===== src/rtl/pipeline_hazard_ctrl.sv =====
// -----------------------------------------------------------------------------
// pipeline_hazard_ctrl
//
// Central stall/flush controller for the four inter-stage pipeline registers
// (IF/ID, ID/EX, EX/MEM, MEM/WB) and the PC. Each stage register gets a write
// enable and a flush; a flushed stage register loads an all-zero bubble.
//
// Hazards, highest priority first:
//   1. data-memory wait      - freeze the whole pipe (FSM and mc counter too)
//   2. multicycle op waiting - hold IF/ID, ID/EX; bubble into EX/MEM
//   3. branch redirect       - squash IF/ID and ID/EX
//   4. multicycle op start   - same stall pattern as 2, enter MC_WAIT
//   5. load-use              - hold PC, IF/ID; bubble into ID/EX
//
// Ports:
//   clk, rst           clock; asynchronous active-high reset
//   i_id_rs1/rs2       source registers of the ID instruction
//   i_id_uses_rs1/rs2  ID instruction actually reads that source
//   i_ex_is_load       EX instruction is a load
//   i_ex_rd            destination register of the EX instruction
//   i_ex_mc_start      EX holds a multicycle op (held high while in EX)
//   i_branch_taken     EX resolved a redirect
//   i_mem_req          MEM stage accesses data memory
//   i_mem_ready        data memory completes the access this cycle
//   o_pc_en            PC write enable
//   o_stage_en[3:0]    stage register write enables (bit 0 = IF/ID)
//   o_stage_flush[3:0] stage register bubble insert
//   o_mc_busy          FSM is in MC_WAIT
//   o_stall_cnt        saturating count of cycles with o_pc_en = 0
// -----------------------------------------------------------------------------
module pipeline_hazard_ctrl #(
  parameter int REG_ADDR_W = 5,
  parameter int MC_LATENCY = 4,
  parameter int CNT_W      = 16
) (
  input  logic                  clk,
  input  logic                  rst,
  input  logic [REG_ADDR_W-1:0] i_id_rs1,
  input  logic [REG_ADDR_W-1:0] i_id_rs2,
  input  logic                  i_id_uses_rs1,
  input  logic                  i_id_uses_rs2,
  input  logic                  i_ex_is_load,
  input  logic [REG_ADDR_W-1:0] i_ex_rd,
  input  logic                  i_ex_mc_start,
  input  logic                  i_branch_taken,
  input  logic                  i_mem_req,
  input  logic                  i_mem_ready,
  output logic                  o_pc_en,
  output logic [3:0]            o_stage_en,
  output logic [3:0]            o_stage_flush,
  output logic                  o_mc_busy,
  output logic [CNT_W-1:0]      o_stall_cnt
);

  if (MC_LATENCY < 2) begin : g_latency_check
    $error("pipeline_hazard_ctrl: MC_LATENCY must be >= 2");
  end

  localparam int MC_CNT_W = (MC_LATENCY > 2) ? $clog2(MC_LATENCY) : 1;

  // Enable/flush patterns shared by the hazard cases.
  localparam logic [3:0] EN_ALL      = 4'b1111;
  localparam logic [3:0] EN_NONE     = 4'b0000;
  localparam logic [3:0] EN_MC       = 4'b1100;
  localparam logic [3:0] FLUSH_MC    = 4'b0100;
  localparam logic [3:0] EN_LU       = 4'b1110;
  localparam logic [3:0] FLUSH_LU    = 4'b0010;
  localparam logic [3:0] FLUSH_BR    = 4'b0011;
  localparam logic [3:0] FLUSH_NONE  = 4'b0000;

  typedef enum logic [0:0] {
    ST_RUN     = 1'b0,
    ST_MC_WAIT = 1'b1
  } state_t;

  state_t                state_r;
  state_t                nxt_state_s;
  logic [MC_CNT_W-1:0]   mc_cnt_r;
  logic [MC_CNT_W-1:0]   nxt_mc_cnt_s;
  logic [CNT_W-1:0]      stall_cnt_r;

  logic                  mem_stall_s;
  logic                  rs1_hit_s;
  logic                  rs2_hit_s;
  logic                  load_use_s;
  logic                  pc_en_s;
  logic [3:0]            stage_en_s;
  logic [3:0]            stage_flush_s;

  // Hazard detection terms; register 0 is hard-wired and never a dependency.
  always_comb begin
    mem_stall_s = i_mem_req & ~i_mem_ready;
    rs1_hit_s   = i_id_uses_rs1 & (i_id_rs1 == i_ex_rd);
    rs2_hit_s   = i_id_uses_rs2 & (i_id_rs2 == i_ex_rd);
    load_use_s  = i_ex_is_load & (i_ex_rd != {REG_ADDR_W{1'b0}}) & (rs1_hit_s | rs2_hit_s);
  end

  // Priority resolution of the hazards into enables, flushes and next state.
  always_comb begin
    pc_en_s       = 1'b1;
    stage_en_s    = EN_ALL;
    stage_flush_s = FLUSH_NONE;
    nxt_state_s   = state_r;
    nxt_mc_cnt_s  = mc_cnt_r;

    if (rst) begin
      pc_en_s       = 1'b0;
      stage_en_s    = EN_NONE;
      stage_flush_s = FLUSH_NONE;
    end else if (mem_stall_s) begin
      // Whole pipe frozen; FSM and mc counter hold their values.
      pc_en_s       = 1'b0;
      stage_en_s    = EN_NONE;
      stage_flush_s = FLUSH_NONE;
    end else if (state_r == ST_MC_WAIT) begin
      if (mc_cnt_r != {MC_CNT_W{1'b0}}) begin
        pc_en_s       = 1'b0;
        stage_en_s    = EN_MC;
        stage_flush_s = FLUSH_MC;
        nxt_mc_cnt_s  = mc_cnt_r - MC_CNT_W'(1'b1);
      end else begin
        // Final cycle of the op: let it advance out of EX.
        nxt_state_s   = ST_RUN;
      end
    end else if (i_branch_taken) begin
      stage_flush_s = FLUSH_BR;
    end else if (i_ex_mc_start) begin
      // Start cycle counts as cycle 1, MC_WAIT covers the remaining cycles.
      pc_en_s       = 1'b0;
      stage_en_s    = EN_MC;
      stage_flush_s = FLUSH_MC;
      nxt_mc_cnt_s  = MC_CNT_W'(MC_LATENCY - 2);
      nxt_state_s   = ST_MC_WAIT;
    end else if (load_use_s) begin
      pc_en_s       = 1'b0;
      stage_en_s    = EN_LU;
      stage_flush_s = FLUSH_LU;
    end else begin
      pc_en_s       = 1'b1;
      stage_en_s    = EN_ALL;
      stage_flush_s = FLUSH_NONE;
    end
  end

  // FSM state and multicycle countdown.
  always_ff @(posedge clk or posedge rst) begin
    if (rst) begin
      state_r  <= ST_RUN;
      mc_cnt_r <= {MC_CNT_W{1'b0}};
    end else begin
      state_r  <= nxt_state_s;
      mc_cnt_r <= nxt_mc_cnt_s;
    end
  end

  // Saturating stalled-cycle performance counter.
  always_ff @(posedge clk or posedge rst) begin
    if (rst) begin
      stall_cnt_r <= {CNT_W{1'b0}};
    end else if (!pc_en_s && (stall_cnt_r != {CNT_W{1'b1}})) begin
      stall_cnt_r <= stall_cnt_r + CNT_W'(1'b1);
    end else begin
      stall_cnt_r <= stall_cnt_r;
    end
  end

  // Output drive; busy is forced low while reset is applied.
  always_comb begin
    o_pc_en       = pc_en_s;
    o_stage_en    = stage_en_s;
    o_stage_flush = stage_flush_s;
    o_mc_busy     = (state_r == ST_MC_WAIT) & ~rst;
    o_stall_cnt   = stall_cnt_r;
  end

endmodule


===== config.mk =====
export PLATFORM = asap7
export DESIGN_NAME = pipeline_hazard_ctrl
export DESIGN_NICKNAME = d
export VERILOG_FILES = /design/src/rtl/pipeline_hazard_ctrl.sv
export SDC_FILE = /design/constraint.sdc
export NUM_CORES = 1
export LEC_CHECK = 0
export ABC_AREA = 0
export BUFFER_PORTS_ARGS = -buffer_cell BUFx4_ASAP7_75t_R
export CORE_ASPECT_RATIO = 0.7
export CORE_MARGIN = 1
export CORE_UTILIZATION = 51
export CORNER = BC
export DETAILED_ROUTE_END_ITERATION = 6
export PLACE_DENSITY_LB_ADDON = 0.2
export SLEW_MARGIN = 10
export SYNTH_ARGS = -nofsm -noshare
export SYNTH_HDL_FRONTEND = slang
export SYNTH_SLANG_ARGS = --single-unit
export TNS_END_PERCENT = 100

===== constraint.sdc =====
# times in ps, capacitances in fF
create_clock -name clk -period 260 [get_ports clk]
set_input_delay 26 -clock clk [delete_from_list [all_inputs] [get_ports clk]]
set_output_delay 26 -clock clk [all_outputs]
set_load 10 [all_outputs]

==> results.toml, run 1 <==
[global_route]
grt-ovfl-total = 0
grt_pass1_vias = 1437
grt_max_degree = 20
grt_pass1_wl_um = 620
grtUsageTotal_pct = 7.39

[route]
totalWireLength_um = 369
first_iter_violations = 10
routed_via_density = 5.97
ant_nets = 0
route.vias.total = 1391
routedWlPerCell_um = 1.58
route.detailed.drc = 0
drtPass1Iterations = 2

[yosys]
synth.most_common_cell = "INVx1"
synth.area.top_cells = "DFFASRHQNx1 39%, XNOR2x2 12%, XNOR2x1 8.6%"
synth_top_area_share_pct = 39.5
synth_common_cells = "24 x INVx1, 19 x DFFASRHQNx1, 14 x XNOR2x2, 9 x XNOR2x1, 7 x OR3x1"
synth.distinct_cells = 27
synth_area_sq_um = 18.3
avgSynthCellArea_sq_um = 0.145
synth.yosys.seq_area_share_pct = 39.5
async_reset_ff_share_pct = 100
yosys.area.top_type = "DFFASRHQNx1"
yosys_most_used_dff = "DFFASRHQNx1"
ys_seq_elements = 19
syn_inst = 126
ys_warn_count = 1

[timing]
setup_viol = 0
layout_worst_path_cycle_share_pct = 97.3
rsz0062_at_grt = "no"
slew_headroom_pct = 64.3
setup_slack_ps = 7.01
fmaxAchievable_ghz = 3.95
fin_skew_ps = 3.91
slew_viol_final = 0
worst_pin_slew_ps = 114
timing.hold.ws_ps = 22.9
hold_viol_final = 0
layout_min_cycle_time_ps = 253
fin_tns_setup_ps = 0

[worst_setup_path]
critical-path-slowest-cell = "DFFASRHQNx1"
max_stage_delay_ps = 55
cp_num_buf_inv = 1
cp-start-kind = "flip-flop"
cp_top_family = "compound AO/OA/AOI/OAI gates"
arrival_ps = 227
worstPathMaxFanout = 10
worst_setup_path_end_kind = "output pin"
crit_chain = "AO21x1, OA31x2, NAND2x1, AOI21x1, BUFx4"
crit_required_ps = 234
setup.worst_path.class = "reg -> out"

[floorplan]
core_area_sq_um = 34.4
num_rows = 18
ioPinCount = 50
die_w_um = 9.15
die_height_um = 7.01
dieArea_sq_um = 64.1
start_util_pct = 53.1

[clock_network]
cts_resized = 0
cts-buffers-inserted = 3
htree_levels = 1
root_buffer = "BUFx2"
clkTransAtPathRegs_ps = 26
cts_tree = "done"
clock_path_buffers = 2
cts_hold_buf = 0
clock_sinks = 19
clock_latency_ps = 35

[layout]
instances_no_fill = 233
nFillCells = 193
diodes = 0
fin_area_sq_um = 25.6
fin_nets = 222
synthToLayoutAreaGrowth_pct = 40.0
drive_gt1_share_pct = 45.7

[hold_path]
hold_path.class = "in -> async"

[power]
peakVddDrop_uv = 7340
p_leak_nw = 14.4
p_seq_share_pct = 26.7
p_int_mw = 0.392
netSwitchingFraction_pct = 46.6
switching_power_mw = 0.342
p_comb_share_pct = 62.9
clkPwrFrac_pct = 10.4
power_per_cell_area_mw_per_mm2 = 28700

[place]
io_buffers = 48
placed_cells_incl_taps = 227
dp_hpwl_um = 303
dpl-instance-area_sq_um = 24.9
dp_slack_ps = 10.1
place.gp.congestion = 0.518

[run_status]
status = "finished clean"

[job]
maxCapViolCount = 0
-- registers in the layout (all words and copies together), names as in the netlist --
name	cells
o_stall_cnt	16
mc_cnt_r	2
state_r	1
-- area by class of cell --
type / count / area, sq um / share of cell area, %
clock buffer: 4 / 0.452 / 1.77
inverter: 24 / 1.05 / 4.11
tap: 36 / 1.05 / 4.11
timing repair buffer: 53 / 5.34 / 20.9
multi-input combinational: 77 / 9.59 / 37.5
sequential: 19 / 7.20 / 28.2
tie: 20 / 0.875 / 3.42
-- power by group through the flow --
stage	clock [mW]	combinational [mW]	sequential (mW)
2_1_floorplan	0	0.326	0.205
3_3_place_gp	0	0.449	0.199
3_5_place_dp	0	0.454	0.201
4_1_cts	0.0772	0.458	0.198
5_1_grt	0.0796	0.476	0.198
6_report	0.0765	0.462	0.196
-- kinds of logic after synthesis --
kind of cell	count (synthesis)	synth area share [%]
other	2	0.479
DFF	19	39.5
AOI/OAI and AO/OA	14	8.87
xor gates and xnor gates	23	20.9
and+or+nand+nor	39	22.1
buffers and inverters	29	8.15
-- cells in the final DEF, fill, tap and decap left out, types with 2 or more instances in the layout --
cell	netlist	layout
OAI21x1	4	4
OR4x1	6	6
XNOR2x2	14	14
AO21x1	2	2
BUFx3	0	5
OR4x2	5	5
AOI21x1	1	2
NOR2x1	4	4
OR5x1	3	3
OR3x1	7	7
AND3x1	2	2
INVx1	24	24
OR3x2	4	4
TIEHIx1	1	19
AND4x1	3	3
AND2x2	2	2
DFFASRHQNx1	19	19
OA21x2	4	4
BUFx4	0	48
XNOR2x1	9	9
BUFx2	4	3
-- path summary, 6_finish.rpt --
| check | startpoint | to | slack, ps | depth (start not counted) |
|---|---|---|---|---|
| worst max-delay path | mc_cnt_r[0]$_DFFE_PP0P_ | o_stage_en[0] | 7 | 5 |
| worst min-delay path | rst | o_stall_cnt[10]$_DFFE_PP0P_ | 23 | 2 |
| worst max register to register | o_stall_cnt[3]$_DFFE_PP0P_ | o_stall_cnt[3]$_DFFE_PP0P_ | 8 | 6 |
| worst min register to register | mc_cnt_r[0]$_DFFE_PP0P_ | mc_cnt_r[0]$_DFFE_PP0P_ | 45 | 1 |
| max in group asynchronous | rst | o_stall_cnt[14]$_DFFE_PP0P_ | 217 | 2 |
| min in group clk | rst | mc_cnt_r[0]$_DFFE_PP0P_ | 30 | 4 |
-- metrics by stage --
step,util (%),total power [mW]
finish,74.3,0.734
global route,74.3,0.753
CTS,74.1,0.733
detailed placement,72.4,0.655
global placement,72.4,0.648
floorplan,-,0.531
-- per-layer routing --
metal  wire [um]  vias to the layer above  global-route usage (%)  part of all wire [%]
M7             0                        -                       0                     0
M6             0                        0                       0                     0
M5            19                        0                    2.38                   5.1
M4            38                       31                    3.99                    10
M3           190                       98                    15.5                    51
M2           120                      737                    14.3                    33
M1             -                      525                       -                     -
-- timing repair --
action | CTS | global route
endpoints found under the setup margin | 2 | 2
setup buffers | 0 | 1
gates cloned | 1 | 0
No activity file was read; power rests on OpenSTA's default activity.
==> run 2, diff against run 1 <==
BUFFER_PORTS_ARGS = default   (was -buffer_cell BUFx4_ASAP7_75t_R)
CORE_UTILIZATION = 55   (was 51)
DONT_BUFFER_PORTS = 1   (was default)
MAX_ROUTING_LAYER = M5   (was default)
RECOVER_POWER = 100   (was default)
==> results.toml, run 2 (synthesized netlist as in run 1, its figures left out) <==
[layout]
most-common-layout-cells = "24 x INVx1, 19 x DFFASRHQNx1, 19 x TIEHIx1"
nFillCells = 171
diodes = 0
fin_nets = 175
drive_gt1_share_pct = 29.3
synthToLayoutAreaGrowth_pct = 12.7
largest_register_ffs = 16
fin_area_sq_um = 20.6
final_common_cell = "INVx1"

[clock_network]
htree_levels = 1
cts-buffers-inserted = 3
cts_hold_buf = 0
cts_resized = 0
clkTransAtPathRegs_ps = 24
clock_latency_ps = 34
clock_path_buffers = 2
root_buffer = "BUFx2"
cts_tree = "done"
clock_sinks = 19

[global_route]
grt_max_degree = 20
top_usage_layer = "M2"
grt_pass1_wl_um = 503
m3_usage_pct = 13.0
gr-usage-m2_pct = 13.7
grt-ovfl-total = 0
grt_pass1_vias = 1101
grtUsageTotal_pct = 8.94
use_m4_pct = 4.19

[power]
peakVddDrop_uv = 8620
totalPowerFinal_mw = 0.633
power_per_cell_area_mw_per_mm2 = 30800
p_leak_nw = 10.7

[route]
wl_m3_um = 141
first_iter_violations = 2
routedWlPerCell_um = 1.73
route.vias.total = 1158
ant_nets = 0
drtPass1Iterations = 2
wl_m4_um = 36
drt-m2-wl_um = 113
routed_via_density = 6.29
totalWireLength_um = 319
route.detailed.drc = 0

[timing]
layout_worst_path_cycle_share_pct = 98.3
fin_tns_setup_ps = 0
slew_viol_final = 0
slew_headroom_pct = 64.4
hold_viol_final = 0
setup_viol = 0
worst_pin_slew_ps = 114
fmaxAchievable_ghz = 3.91
fin_skew_ps = 2.80
layout_min_cycle_time_ps = 256
rsz0062_at_grt = "no"

[hold_path]
hold_path.class = "in -> async"

[floorplan]
core_area_sq_um = 31.5
start_util_pct = 58.0
num_rows = 17
ioPinCount = 50
die_w_um = 8.89
dieArea_sq_um = 60.6
die_height_um = 6.82

[worst_setup_path]
worstPathMaxFanout = 14
cp-start-kind = "flip-flop"
timing.rr.start = "o_stall_cnt[2]$_DFFE_PP0P_"
r2r-end = "o_stall_cnt[3]$_DFFE_PP0P_"
arrival_ps = 277
reg2reg_setup_slack_ps = 4
reg2reg_depth = 6
setup.worst_path.class = "reg -> reg"
worst_setup_path_end_kind = "flip-flop"
crit_required_ps = 282

[place]
dp_hpwl_um = 270
io_buffers = 0
place.gp.congestion = 0.603
dpl-instance-area_sq_um = 20.0

[job]
maxCapViolCount = 0

[run_status]
status = "finished clean"
[run 2: changes by cell type in the layout (fill, tap and decap cells not counted)]
cell     before  now
BUFx3         5    1
BUFx4        48    0
AOI21x1       2    1
BUFx2         3    9
[run 2: how the worst max path moves through the flow]
stage,start,end,slack (ps),depth (start not counted)
floorplan,o_stall_cnt[0]$_DFFE_PP0P_,o_stall_cnt[8]$_DFFE_PP0P_,11,7
CTS,o_stall_cnt[2]$_DFFE_PP0P_,o_stall_cnt[3]$_DFFE_PP0P_,5,6
finish,o_stall_cnt[2]$_DFFE_PP0P_,o_stall_cnt[3]$_DFFE_PP0P_,4,6
global placement,o_stall_cnt[2]$_DFFE_PP0P_,o_stall_cnt[3]$_DFFE_PP0P_,13,6
global route,o_stall_cnt[2]$_DFFE_PP0P_,o_stall_cnt[3]$_DFFE_PP0P_,0.2,6
detailed placement,o_stall_cnt[2]$_DFFE_PP0P_,o_stall_cnt[3]$_DFFE_PP0P_,9,6
[run 2: per-stage QoR]
stage	std cells	setup WS [ps]	utilization [%]	hold WS, ps
2_1_floorplan	144	10.8	-	37.5
3_3_place_gp	178	12.9	63.6	43.2
3_5_place_dp	178	9.18	63.6	44.5
4_1_cts	183	5.40	65.4	4.68
5_1_grt	184	0.184	65.4	5.27
6_report	184	4.45	65.4	3.00
[run 2: metal layers]
metal	vias to the layer above	share of wire, %
M1	430	-
M2	611	35
M3	82	44
M4	35	11
M5	0	8.8
M6	0	0
M7	-	0
[run 2: final cells by class]
cell class                      count  area (sq um)  area share, %
Clock buffer                        4         0.452           2.20
Tie cell                           20         0.875           4.25
Timing Repair Buffer                7         0.525           2.55
Multi-Input combinational cell     76          9.48           46.1
Sequential cell                    19          7.20           35.0
Inverter                           24          1.05           5.10
Tap cell                           34         0.991           4.82
[run 2: power breakdown]
part	total [mW]	leakage [nW]	internal [mW]	switching, mW
combinational	0.355	8.07	0.108	0.246
clock	0.0760	0.359	0.0416	0.0344
sequential	0.202	2.23	0.161	0.0412
total	0.633	10.7	0.311	0.322
[run 2: critical path: stages, from the launching register on]
cell and delay (ps):
DFFASRHQNx1 51, OR5x1 42, OR4x1 36, OR4x2 43, NOR3x2 23, OR5x1 25
XNOR2x2 21
[run 2: what timing repair did]
item,CTS,global route
endpoints found under the setup margin,2,1
setup buffers,1,1
hold endpoints to repair,0,0
